--- src/rtl/ser_rx_align_if.sv ---
// Serial receive link: bit input side (enable/data_in/realign) and aligned word output side.
// Latency: none (wires only).
// Backpressure: none; the receiver cannot stall, and consumers must take every data_valid pulse.
interface ser_rx_align_if #(
  parameter int WIDTH = 8
);
  logic             enable;
  logic             data_in;
  logic             realign;
  logic [WIDTH-1:0] data_out;
  logic             data_valid;
  logic             is_sync;
  logic             locked;
  logic [15:0]      word_count;

  // Source side: drives serial bits and realign, observes the aligned words.
  modport master (
    output enable, data_in, realign,
    input  data_out, data_valid, is_sync, locked, word_count
  );

  // Receiver side.
  modport slave (
    input  enable, data_in, realign,
    output data_out, data_valid, is_sync, locked, word_count
  );
endinterface

--- src/rtl/ser_rx_align.sv ---
// Serial-to-parallel receiver: hunts the sync word at any bit offset, confirms it, then emits aligned words.
// Latency: data_valid/data_out are registered on the edge that samples the word's last bit.
// Backpressure: none; enable=0 freezes all state, and realign drops lock back to hunting.
module ser_rx_align #(
  parameter int               WIDTH      = 8,
  parameter logic [WIDTH-1:0] SYNC_WORD  = 8'hBC,
  parameter int               LOCK_COUNT = 4
) (
  input logic          clock_160,
  input logic          reset,
  ser_rx_align_if.slave rx
);

  localparam int BW = (WIDTH > 2) ? $clog2(WIDTH) : 1;
  localparam int HW = (LOCK_COUNT > 1) ? $clog2(LOCK_COUNT + 1) : 1;
  localparam logic [BW-1:0] LAST_BIT = BW'(WIDTH - 1);
  localparam logic [HW-1:0] LAST_HIT = HW'(LOCK_COUNT - 1);

  localparam logic [1:0] HUNT   = 2'd0;
  localparam logic [1:0] CHECK  = 2'd1;
  localparam logic [1:0] LOCKED = 2'd2;

  logic [1:0]       state;
  logic [WIDTH-1:0] shreg;
  logic [WIDTH-1:0] shreg_nxt;
  logic [BW-1:0]    bit_cnt;
  logic [HW-1:0]    hits;
  logic             word_end;
  logic             sync_hit;

  logic [WIDTH-1:0] data_out_q;
  logic             data_valid_q;
  logic             is_sync_q;
  logic             locked_q;
  logic [15:0]      word_count_q;

  // The comparisons always look at the window including the bit arriving this cycle.
  assign shreg_nxt = {shreg[WIDTH-2:0], rx.data_in};
  assign word_end  = (bit_cnt == LAST_BIT);
  assign sync_hit  = (shreg_nxt == SYNC_WORD);

  assign rx.data_out   = data_out_q;
  assign rx.data_valid = data_valid_q;
  assign rx.is_sync    = is_sync_q;
  assign rx.locked     = locked_q;
  assign rx.word_count = word_count_q;

  // Alignment FSM, shift register and word emission; realign overrides the FSM but not the shift.
  always_ff @(posedge clock_160) begin
    if (reset) begin
      state        <= HUNT;
      shreg        <= '0;
      bit_cnt      <= '0;
      hits         <= '0;
      data_out_q   <= '0;
      data_valid_q <= 1'b0;
      is_sync_q    <= 1'b0;
      locked_q     <= 1'b0;
      word_count_q <= '0;
    end else begin
      data_valid_q <= 1'b0;
      is_sync_q    <= 1'b0;
      if (rx.enable) begin
        shreg <= shreg_nxt;
      end
      if (rx.realign) begin
        // shreg keeps shifting so a sync overlapping the realign point is still found.
        state    <= HUNT;
        hits     <= '0;
        bit_cnt  <= '0;
        locked_q <= 1'b0;
      end else if (rx.enable) begin
        case (state)
          HUNT: begin
            if (sync_hit) begin
              hits    <= HW'(1);
              bit_cnt <= '0;
              if (LOCK_COUNT == 1) begin
                state    <= LOCKED;
                locked_q <= 1'b1;
              end else begin
                state <= CHECK;
              end
            end
          end
          CHECK: begin
            if (word_end) begin
              bit_cnt <= '0;
              if (sync_hit) begin
                hits <= hits + 1'b1;
                if (hits == LAST_HIT) begin
                  // The sync word completing lock is not emitted.
                  state    <= LOCKED;
                  locked_q <= 1'b1;
                end
              end else begin
                state <= HUNT;
                hits  <= '0;
              end
            end else begin
              bit_cnt <= bit_cnt + 1'b1;
            end
          end
          LOCKED: begin
            if (word_end) begin
              bit_cnt      <= '0;
              data_out_q   <= shreg_nxt;
              data_valid_q <= 1'b1;
              is_sync_q    <= sync_hit;
              word_count_q <= word_count_q + 16'd1;
            end else begin
              bit_cnt <= bit_cnt + 1'b1;
            end
          end
          default: begin
            state    <= HUNT;
            hits     <= '0;
            bit_cnt  <= '0;
            locked_q <= 1'b0;
          end
        endcase
      end
    end
  end

endmodule

--- src/flat_wrapper.sv ---
// flat-port wrapper written by rule: the top's interface ports become plain ports
module ser_rx_align_flat 
#(
  parameter int               WIDTH      = 8,
  parameter logic [WIDTH-1:0] SYNC_WORD  = 8'hBC,
  parameter int               LOCK_COUNT = 4
)
  (clock_160, reset, rx_enable, rx_data_in, rx_realign, rx_data_out, rx_data_valid, rx_is_sync, rx_locked, rx_word_count);
  ser_rx_align_if #(.WIDTH(WIDTH)) rx_i ();
  input logic clock_160;
  input logic reset;
  input wire logic [$bits(rx_i.enable)-1:0] rx_enable;
  input wire logic [$bits(rx_i.data_in)-1:0] rx_data_in;
  input wire logic [$bits(rx_i.realign)-1:0] rx_realign;
  output wire logic [$bits(rx_i.data_out)-1:0] rx_data_out;
  output wire logic [$bits(rx_i.data_valid)-1:0] rx_data_valid;
  output wire logic [$bits(rx_i.is_sync)-1:0] rx_is_sync;
  output wire logic [$bits(rx_i.locked)-1:0] rx_locked;
  output wire logic [$bits(rx_i.word_count)-1:0] rx_word_count;
  assign rx_i.enable = rx_enable;
  assign rx_i.data_in = rx_data_in;
  assign rx_i.realign = rx_realign;
  assign rx_data_out = rx_i.data_out;
  assign rx_data_valid = rx_i.data_valid;
  assign rx_is_sync = rx_i.is_sync;
  assign rx_locked = rx_i.locked;
  assign rx_word_count = rx_i.word_count;
  ser_rx_align #(.WIDTH(WIDTH), .SYNC_WORD(SYNC_WORD), .LOCK_COUNT(LOCK_COUNT)) u_core (.clock_160(clock_160), .reset(reset), .rx(rx_i));
endmodule
--- config.mk ---
export PLATFORM = asap7
export DESIGN_NAME = ser_rx_align_flat
export DESIGN_NICKNAME = d
export VERILOG_FILES = /design/src/rtl/ser_rx_align_if.sv /design/src/rtl/ser_rx_align.sv /design/src/flat_wrapper.sv
export SDC_FILE = /design/constraint.sdc
export NUM_CORES = 1
export LEC_CHECK = 0
export ABC_CLOCK_PERIOD_IN_PS = 290
export BUFFER_PORTS_ARGS = -buffer_cell BUFx2_ASAP7_75t_R
export CELL_PAD_IN_SITES_DETAIL_PLACEMENT = 1
export CELL_PAD_IN_SITES_GLOBAL_PLACEMENT = 2
export CORE_MARGIN = 1.2
export CORE_UTILIZATION = 30
export CORNER = BC
export DETAILED_ROUTE_END_ITERATION = 8
export PLACE_DENSITY = 0.77
export SLEW_MARGIN = 15
export SYNTH_ARGS = -nofsm -noshare
export SYNTH_HDL_FRONTEND = slang
export SYNTH_SLANG_ARGS = --single-unit
--- constraint.sdc ---
# times in ps, capacitances in fF
create_clock -name clock_160 -period 290 [get_ports clock_160]
set_clock_uncertainty 5 [all_clocks]
set_input_delay 29 -clock clock_160 [delete_from_list [all_inputs] [get_ports clock_160]]
set_output_delay 29 -clock clock_160 [all_outputs]
set_load 1 [all_outputs]
### After elaboration in Yosys (flattened, before gate mapping)

Cells that the tools add are included.

* register bits: 42
* logic and storage cells: 55
* bits in latches: 0
* memory bits (read-only): 0
* output and inout bits: 27
* memories: 0
* RAM bits: 0

* bitwise gates (word level): 5
* reduce and logical (&&, ||, !) cells: 11
* eq/ne operators: 10
* shift operators: 0
* $mul: 0
* $add $sub $neg: 3
* $lt $le $gt $ge: 0
* muxes and demuxes: 17
* divide/modulo/power cells: 0

Operator list (number)
* $add 16x1->16 const B: 1
* $mux 3: 5
* $reduce_and 5->1: 2
* $pmux 3 s3: 1
* $eq 8x8->1 const B: 1
* $mux 2: 4
* $ne 2x1->1 const B: 4
* $reduce_and 4->1: 2
* $add 3x1->3 const B: 2
* $pmux 2 s3: 1
* $pmux 3 s2: 1
* $reduce_or 2->1: 3
* $not 1->1: 5
* $reduce_or 5->1: 1
* $mux 1: 4
* $reduce_or 4->1: 1
* $eq 3x2->1 const B: 1
* $eq 3x3->1 const B: 1
* $ne 3x3->1 const B: 1
* $eq 2x1->1 const B: 1
* $eq 2x2->1 const B: 1
* $logic_not 2->1: 1
* $pmux 1 s2: 1
* $reduce_and 2->1: 1

### Depth between registers and ports, before layout

Gate-level depths: netlist of run 1.

* word-level depth: 5
* depth in mapped cells: 6
* mapped depth without buffers: 5

### Least setup slack after synthesis of run 1

OpenSTA, ideal clock, no wires.

* path kind: register to register
* start point: register u_core.bit_cnt[0]
* end point: register u_core.word_count_q[15], in the netlist u_core.rx.word_count[15]
* data arrival time: 198.4 ps
* period minus slack after synthesis: 218.6 ps
* required time: 269.8 ps
* library setup time: 15.2 ps
* cell stages (with the launch flop): 7
* slack: 71.4 ps
* cells stage by stage: DFFHQNx1 OR3x2 OR5x1 BUFx3 OR5x1 OAI21x1 AND3x2

* cells in the longest elaborated chain, start to end: 2

RTL lines
* from (decl): line ser_rx_align.sv:26 `logic [BW-1:0] bit_cnt;`
* from (signal assigned): line ser_rx_align.sv:101 `bit_cnt <= bit_cnt + 1'b1;`
* from (signal assigned): line ser_rx_align.sv:112 `bit_cnt <= bit_cnt + 1'b1;`
* $eq 3x3->1: line ser_rx_align.sv:39 `assign word_end = (bit_cnt == LAST_BIT);`
* $reduce_and 4->1 (no line)
* to (signal assigned): line ser_rx_align.sv:110 `word_count_q <= word_count_q + 16'd1;`
* to (decl): line ser_rx_align.sv:35 `logic [15:0] word_count_q;`

Every way passes these cells.
A chain may end at the register's enable or synchronous reset.

### Worst setup path in the final report of run 1

* start point: register u_core.bit_cnt[0]
* end point: register u_core.word_count_q[14], in the netlist u_core.rx.word_count[14]

Same word-level chain as after synthesis.

==> impl_results.md, run 1 <==
* Max Cap Viol at 0
* Finished Layout Cells at 344
* Mapped Cells at 241
* Starting density of the core at 0.310
* Share of cells above drive strength 1 at 0.349
* Largest family of logic cells by synthesized area: simple AND/OR/NAND/NOR gates
* I/O Buffers at 31
* Largest net degree at the start of global routing at 32
* Synth Cell Area at 29.8 um2
* Crit path max fanout at 9
* Slowest cell delay on critical path at 50 ps
* Routed len/inst at 1.66 um
* Worst slack, placed at 68.6 ps
* Critical Setup Path Class: reg2reg
* Full die area at 153 um2
* Via count at 2100
* CORE AREA at 96.1 um2
* Clock buffer depth at 2
* CTS HTree Levels at 2
* Final Util at 0.358
* Simple-Gate Fraction of Synth Area at 0.263
* Yosys reg bits at 42
* FMAX at 4.52 GHz
* Vias in the first global route at 2070
* Slew HR at 0.565
* CP max stage cell: DFFHQNx1
* Post-CTS Setup Bufs at 0
* CTS root buf: BUFx2
* Drc violations at 0
* Worst-skew pair later-pin latency at 41 ps
* Antenna Nets Post-Route at 0
* Final Max Tran Viols at 0
* Total I/O pin count at 32
* RSZ-0062 raised after global routing: no
* Slew @ Worst Pin at 139 ps
* Startpoint Class: flip-flop
* Rows at 36
* Detailed-router iteration count before antenna repair at 2
* Final-report hold violation count at 0
* Cell area power density at 10800 mW/mm2
* Hold WC Path Type: in2reg
* Finish-stage setup viols at 0
* Most frequent cells in the layout: 42 x INVx1, 42 x DFFHQNx1, 38 x BUFx2, 25 x OA211x2, 25 x NAND2x1
* Die height at 12.4 um
* Status: finished, final reports clean
* CTS clk-pin slew, worst paths at 31 ps
* Hold Crit Depth at 2
* Post-synthesis compound-gate area fraction at 0.221
* Leakage at 0.0210 uW
* Syn Nets at 246
* Via-per-instance ratio at 6.10
* Final min period at 221 ps
* Xor/xnor share of the synthesized area at 0.0108
* Num CTS Buffers at 5
* Top cell family by delay on the critical path: simple AND/OR/NAND/NOR gates
* Avg Inst Size Synth at 0.124 um2
* Cts hold-fix bufs at 1
* Overall track demand over capacity in global routing at 0.0471
* Clock Sinks at 42
* Setup slack after layout at 69.0 ps
* VDD IR max at 2.48 mV
* Setup crit end kind: flip-flop
* CTS tree: done
* Worst path cell trace: OR3x2 -> OR4x1 -> OR3x1 -> OAI21x1 -> OA211x2
* Adder-Cell Fraction of Synth Area at 0
* Total global routing overflow at 0
* Critical path data arrival time at 248 ps
* Synth cell types at 24
* Die span in x at 12.4 um
* Antenna Cells at 0
* Hpwl dp at 413 um
* Buf+Inv Stages, Crit Path at 0
* Worst EP required at 317 ps
* Final period util at 0.762
* DRT iter0 DRCs at 19
* Critical path depth in cells at 5
* Synthesis-to-finish area growth at 15.4%
* Routed WL at 571 um
* Nets@finish at 276
* Post-route setup TNS at 0 ps
* Register area share after synthesis at 0.411
* # resized after CTS at 0
* Yosys warnings at 1
* R2R cell count at 5
* Final GP Congestion at 0.497
* Global-route wire length before repair at 936 um
* Placed cells at 335
[cell families (layout without fill, tap and decap cells)]
kind of cell,count (synthesis),after routing
buffers and inverters,55,86
xor gates and xnor gates,2,2
and+or+nand+nor,86,86
AOI/OAI and AO/OA,56,56
DFF,42,42
[routing by layer]
layer / global-route usage / routed length, um / vias up
M1: - / - / 879
M2: 0.110 / 248 / 1129
M3: 0.0899 / 266 / 70
M4: 0.0139 / 34 / 22
M5: 0.0165 / 22 / 0
M6: 0 / 0 / 0
M7: 0 / 0 / -
[worst register-to-register path, delay by kind of cell (launching register included)]
family,cells,stage delay [ps]
simple gates,3,120
flops,1,50
compound gates,2,39
[state kept, by name, summed over array words and instances, names as in the netlist]
| name | cells |
|---|---|
| u_core.hits | 3 |
| u_core.rx.data_valid | 1 |
| u_core.bit_cnt | 3 |
| u_core.state | 2 |
| u_core.rx.word_count | 16 |
| u_core.shreg | 7 |
| u_core.rx.locked | 1 |
| u_core.rx.data_out | 8 |
| u_core.rx.is_sync | 1 |
[synth_stat cells (all sizes together)]
cell type  count  area, um2
AND2           4      0.350
AND3          13       1.15
AND4           1      0.102
AO21           4      0.350
AOI21          2      0.233
AOI211         3      0.525
BUF           13      0.977
DFFHQN        42       12.2
INV           42       1.84
NAND2         25       2.19
NOR2           4      0.350
OA21          10       1.02
OA211         25       2.92
OA31           1      0.219
OAI21         10       1.17
OAI22          1      0.146
OR2            7      0.612
OR3           18       1.59
OR4            9      0.919
OR5            5      0.583
XNOR2          2      0.321
[through the flow]
step	power [uW]	hold WS [ps]	area, um2
2_1_floorplan	244	21.3	29.8
3_3_place_gp	247	33.4	33.5
3_5_place_dp	247	33.0	33.5
4_1_cts	375	4.31	34.4
5_1_grt	381	2.81	34.4
6_report	372	3.43	34.4
[path summary, 6_finish.rpt]
check / from / end / slack (ps)
max: u_core.bit_cnt[0] / u_core.rx.word_count[14] / 69
min: rx_data_in / u_core.shreg[0] / 3
max reg2reg: u_core.bit_cnt[0] / u_core.rx.word_count[14] / 69
min reg2reg: u_core.rx.locked / u_core.rx.locked / 35
[layout make-up]
class | instances | area (um2)
clock buffers | 8 | 0.787
well taps | 72 | 2.10
fillers | 579 | 61.7
flip-flops and latches | 42 | 12.2
inverters | 42 | 1.84
repair buffers | 36 | 2.68
multi-input cells | 144 | 14.7
[power by group]
part | switching (uW) | internal, uW
clock network | 73.7 | 59.4
logic | 10.6 | 6.53
registers | 2.16 | 219
Power figures use the tool's default switching activity.
==> run 2: changes to the inputs <==
Settings changed: ABC_CLOCK_PERIOD_IN_PS 290 to 220.
Clock period 290 ps to 220 ps, I/O delays scaled along.
==> impl_results.md, run 2 (synthesized netlist as in run 1, its figures left out) <==
* RSZ-0062 raised after global routing: no
* Post-CTS Setup Bufs at 0 (unchanged)
* Fillcell total at 591 (+2.1%)
* Final period util at 0.948 (+0.186)
* Share of cells above drive strength 1 at 0.377 (+0.0275)
* Crit path max fanout at 9 (unchanged)
* Final GP Congestion at 0.493 (-0.77%)
* Reg power frac at 0.637 (+0.041)
* Global-route wire length before repair at 944 um (+0.85%)
* Overall track demand over capacity in global routing at 0.0467 (-0.000462)
* M2 Wirelength at 260 um (+4.8%)
* Slew @ Worst Pin at 61.2 ps (-78.0 ps)
* Die height at 12.4 um (unchanged)
* Comb power frac at 0.054 (+0.008)
* Synthesis-to-finish area growth at 18.3%
* Area of the multi-input gates at 14.7 um2 (unchanged)
* Placed cells at 345 (+3.0%)
* Final Max Tran Viols at 0 (unchanged)
* Final min period at 209 ps (-12.3 ps)
* Pint at 344 uW (+21%)
* Critical Setup Path Class: reg2reg
* Finished Layout Cells at 356 (+3.5%)
* CTS HTree Levels at 2 (unchanged)
* Antenna Nets Post-Route at 0 (unchanged)
* Via count at 2196 (+4.6%)
* Total area of sequential cells at 12.2 um2 (unchanged)
* Nets@finish at 289 (+4.7%)
* Final-report hold violation count at 0 (unchanged)
* CTS root buf: BUFx2
* Hold slack at 8.57 ps (+5.14 ps)
* Vias in the first global route at 2126 (+2.7%)
* CTS tree: done
* Largest net degree at the start of global routing at 32 (unchanged)
* Antenna Cells at 0 (unchanged)
* Post-route setup TNS at 0 ps (unchanged)
* Largest register FFs at 16 (unchanged)
* Worst-skew pair later-pin latency at 41 ps (about the same)
* Routed wl M3 at 261 um (-1.9%)
* Routed WL at 575 um (+0.70%)
* Detailed-router iteration count before antenna repair at 3 (+1)
* Clock buffer depth at 2 (unchanged)
* VDD IR max at 2.97 mV (+20%)
* Status: finished, final reports clean
* Setup crit end kind: flip-flop
* DRT iter0 DRCs at 46 (+27)
* Hold_sp: rx_data_in
* Starting density of the core at 0.310 (unchanged)
* Finish-stage setup viols at 0 (unchanged)
* Routed len/inst at 1.62 um (-2.7%)
* I/O Buffers at 31 (unchanged)
* Drc violations at 0 (unchanged)
* CORE AREA at 96.1 um2 (unchanged)
* Total net switching power at 114 uW (+32%)
* Startpoint Class: flip-flop
* Crit Reg-Reg Startpoint: u_core.bit_cnt[1]
* Slew HR at 0.809 (+0.244)
* M4 wire len at 33 um (-2.9%)
* Hold WC Path Type: in2reg
* Most frequent cells in the layout: 42 x INVx1, 42 x DFFHQNx1, 40 x BUFx2, 25 x OA211x2, 25 x NAND2x1
* Full die area at 153 um2 (unchanged)
* Num CTS Buffers at 5 (unchanged)
* Total global routing overflow at 0 (unchanged)
* Clock Power Share at 0.309 (-0.049)
* Rows at 36 (unchanged)
* Hpwl dp at 416 um (+0.53%)
* Crit path launch: u_core.bit_cnt[1]
* Total I/O pin count at 32 (unchanged)
* Via-per-instance ratio at 6.17 (+1.0%)
* Sw Ratio at 0.250 (+0.0169)
* Worst EP required at 248 ps (-69 ps)
* Final Util at 0.367 (+0.00896)
* Leakage at 0.0222 uW (+5.9%)
* Total power at 458 uW (+23%)
* Critical path data arrival time at 237 ps (-12 ps)
* Die span in x at 12.4 um (unchanged)
* FMAX at 4.79 GHz (+5.9%)
* Max Cap Viol at 0 (unchanged)
* R2r setup slk at 11 ps (-58 ps)
* CTS clk-pin slew, worst paths at 29 ps (-2 ps)
* Cell area power density at 13000 mW/mm2 (+20%)
* Clock Sinks at 42 (unchanged)
==> run 2: worst paths after layout <==
kind / end / depth (start not counted)
worst min register to register: u_core.rx.locked / 1
worst max-delay path: u_core.rx.word_count[14] / 5
worst min-delay path: u_core.shreg[0] / 3
worst max register to register: u_core.rx.word_count[14] / 5
==> run 2: worst max-delay path, cell delays in order, from the launching register on <==
cell and delay, ps:
DFFHQNx1 42, OR3x2 32, OR4x1 37, OR3x1 46
OAI21x1 16, OA211x2 21
==> run 2: repair_timing <==
item / in CTS / in global routing
endpoints found under the hold margin: 5 / 0
resized for setup: 0 / 0
hold buffers: 4 / 0
==> run 2: per-stage QoR <==
step           instance area (um2)  worst slack, ps
6_report                      35.3             11.3
5_1_grt                       35.3             6.91
4_1_cts                       35.3             12.1
3_5_place_dp                  34.4             10.7
3_3_place_gp                  34.4             13.2
2_1_floorplan                 29.8             1.37
==> run 2: metal layers <==
metal / track usage / share of wire / vias up
M1: - / - / 904
M2: 0.113 / 0.45 / 1203
M3: 0.0853 / 0.45 / 69
M4: 0.0149 / 0.057 / 20
M5: 0.0157 / 0.033 / 0
M6: 0 / 0 / 0
M7: 0 / 0 / -
==> run 2: layout make-up <==
class,count,share of cell area
well taps,72,0.0596
clock inverters,1,0.00207
inverters,42,0.0521
flip-flops and latches,42,0.347
clock buffers,6,0.0136
multi-input cells,144,0.418
repair buffers,49,0.107
==> run 2: power by group through the flow <==
stage	Clock (uW)	Combinational, uW	Sequential [uW]
2_1_floorplan	0	18.5	303
3_3_place_gp	0	23.2	303
3_5_place_dp	0	23.3	303
4_1_cts	144	24.9	292
5_1_grt	151	26.2	292
6_report	141	24.8	292
==> run 3: changes to the inputs <==
Settings changed: ABC_CLOCK_PERIOD_IN_PS 220 to 270, CORE_ASPECT_RATIO set to 1.4.
Clock period 220 ps to 270 ps, I/O delays scaled along.
==> impl_results.md, run 3 (synthesized netlist as in run 1, its figures left out) <==
* CTS tree: done
* Share of cells above drive strength 1 at 0.354 (-0.0227)
* Total I/O pin count at 32 (unchanged)
* Largest register FFs at 16 (unchanged)
* Die height at 14.2 um (+15%)
* Final-report hold violation count at 0 (unchanged)
* Routed wl M3 at 296 um (+13%)
* Clock Sinks at 42 (unchanged)
* CTS root buf: BUFx4
* M4 wire len at 33 um (unchanged)
* CORE AREA at 97.2 um2 (+1.2%)
* Final min period at 220 ps (+11.4 ps)
* Rows at 43 (+19%)
* Comb power frac at 0.044 (-0.010)
* Worst-skew pair later-pin latency at 43 ps (+2 ps)
* Drc violations at 0 (unchanged)
* Most frequent cells in the layout: 42 x INVx1, 42 x DFFHQNx1, 33 x BUFx2, 25 x OA211x2, 25 x NAND2x1
* Final period util at 0.815 (-0.134)
* Slowest cell delay on critical path at 49 ps (+2 ps)
* M2 Wirelength at 224 um (-14%)
* Via-per-instance ratio at 5.94 (-3.7%)
* Fillcell total at 618 (+4.6%)
* I/O Buffers at 31 (unchanged)
* Detailed-router iteration count before antenna repair at 2 (-1)
* Clock buffer depth at 2 (unchanged)
* Die span in x at 10.8 um (-12%)
* Hold_sp: rx_realign
* Worst path cell trace: OR3x2 -> OR5x1 -> BUFx3 -> OR4x1 -> NAND2x1 -> AND3x1
* Placed cells at 350 (+1.4%)
* Post-CTS Setup Bufs at 0 (unchanged)
* Antenna Cells at 0 (unchanged)
* Max Cap Viol at 0 (unchanged)
* Critical Setup Path Class: reg2reg
* Via count at 2139 (-2.6%)
* Crit Reg-Reg Startpoint: u_core.bit_cnt[0]
* VDD IR max at 3.40 mV (+14%)
* Critical path data arrival time at 250 ps (+13 ps)
* Antenna Nets Post-Route at 0 (unchanged)
* Sw Ratio at 0.221 (-0.0283)
* Num CTS Buffers at 5 (unchanged)
* Routed len/inst at 1.61 um (-0.25%)
* Setup crit end kind: flip-flop
* CP max stage cell: DFFHQNx1
* Overall track demand over capacity in global routing at 0.0484 (+0.00171)
* Nets@finish at 278 (-3.8%)
* DRT iter0 DRCs at 78 (+70%)
* Finished Layout Cells at 360 (+1.1%)
* CTS clk-pin slew, worst paths at 19 ps (-10 ps)
* Vias in the first global route at 2126 (unchanged)
* Starting density of the core at 0.307 (-0.00359)
* Clock Power Share at 0.410 (+0.101)
* Total net switching power at 96.5 uW (-16%)
* Slew @ Worst Pin at 142 ps (+80.6 ps)
* CTS HTree Levels at 2 (unchanged)
* Crit path max fanout at 8 (-1)
* Total global routing overflow at 0 (unchanged)
* Synthesis-to-finish area growth at 18.2% (about the same)
* Hpwl dp at 436 um (+5.0%)
* Worst EP required at 300 ps (+52 ps)
* Pint at 340 uW (-1.2%)
* Final GP Congestion at 0.513 (+4.1%)
* Reg power frac at 0.546 (-0.091)
* Total area of sequential cells at 12.2 um2 (unchanged)
* Hold WC Path Type: in2reg
* Crit path launch: u_core.bit_cnt[0]
* Full die area at 154 um2 (+0.45%)
* Final Max Tran Viols at 0 (unchanged)
* FMAX at 4.54 GHz (-5.2%)
* Leakage at 0.0214 uW (-3.7%)
* Largest net degree at the start of global routing at 32 (unchanged)
* Global-route wire length before repair at 958 um (+1.5%)
* RSZ-0062 raised after global routing: no
* Routed WL at 580 um (+0.87%)
* Cell area power density at 12400 mW/mm2 (-4.7%)
* Slew HR at 0.557 (-0.252)
* Finish-stage setup viols at 0 (unchanged)
* Status: finished, final reports clean
* Post-route setup TNS at 0 ps (unchanged)
* Startpoint Class: flip-flop
* Area of the multi-input gates at 14.7 um2 (unchanged)
## run 3: repair_timing
action / 4_1_cts / 5_1_grt
hold buffers: 2 / 0
resized for setup: 0 / 0
hold endpoints to repair: 3 / 0
## run 3: layer usage
layer,part of all wire,track usage
M5,0.045,0.0212
M2,0.39,0.0951
M6,0,0
M4,0.057,0.0156
M7,0,0
M3,0.51,0.102
## run 3: power by group through the flow
stage | Clock, uW | Sequential [uW] | Combinational, uW
4_1_cts | 181 | 238 | 19.3
3_3_place_gp | 0 | 247 | 18.6
5_1_grt | 187 | 238 | 20.2
3_5_place_dp | 0 | 247 | 18.6
2_1_floorplan | 0 | 247 | 15.1
6_report | 179 | 238 | 19.1
## run 3: cell type report
class | instances | share of cell area
Inverter | 42 | 0.0522
Tap cell | 86 | 0.0712
Timing Repair Buffer | 38 | 0.0807
Multi-Input combinational cell | 144 | 0.418
Sequential cell | 42 | 0.348
Clock inverter | 1 | 0.00207
Clock buffer | 7 | 0.0277
## run 3: worst paths after layout
check                            endpoint  slack (ps)  depth (start not counted)
setup / recovery  u_core.rx.word_count[3]          50                          6
hold / removal             u_core.hits[2]           2                          3
setup reg to reg  u_core.rx.word_count[3]          50                          6
hold reg to reg          u_core.rx.locked          32                          1
## run 3: per-stage QoR
| stage | hold WS [ps] | setup slack, ps | util | total power (uW) | cell area (um2) |
|---|---|---|---|---|---|
| finish | 1.99 | 50.0 | 0.362 | 436 | 35.2 |
| global route | 0.503 | 42.9 | 0.362 | 445 | 35.2 |
| CTS | 1.06 | 50.3 | 0.362 | 439 | 35.2 |
| detailed placement | 31.4 | 48.0 | 0.350 | 266 | 34.0 |
| global placement | 31.1 | 52.1 | 0.350 | 266 | 34.0 |
| floorplan | 19.3 | 51.4 | - | 262 | 29.8 |
## run 3: critical path: cells and delay by family, from the launching register on
family | cells | cell delay (ps)
simple gates | 5 | 134
flops | 1 | 49
buf+inv | 1 | 22
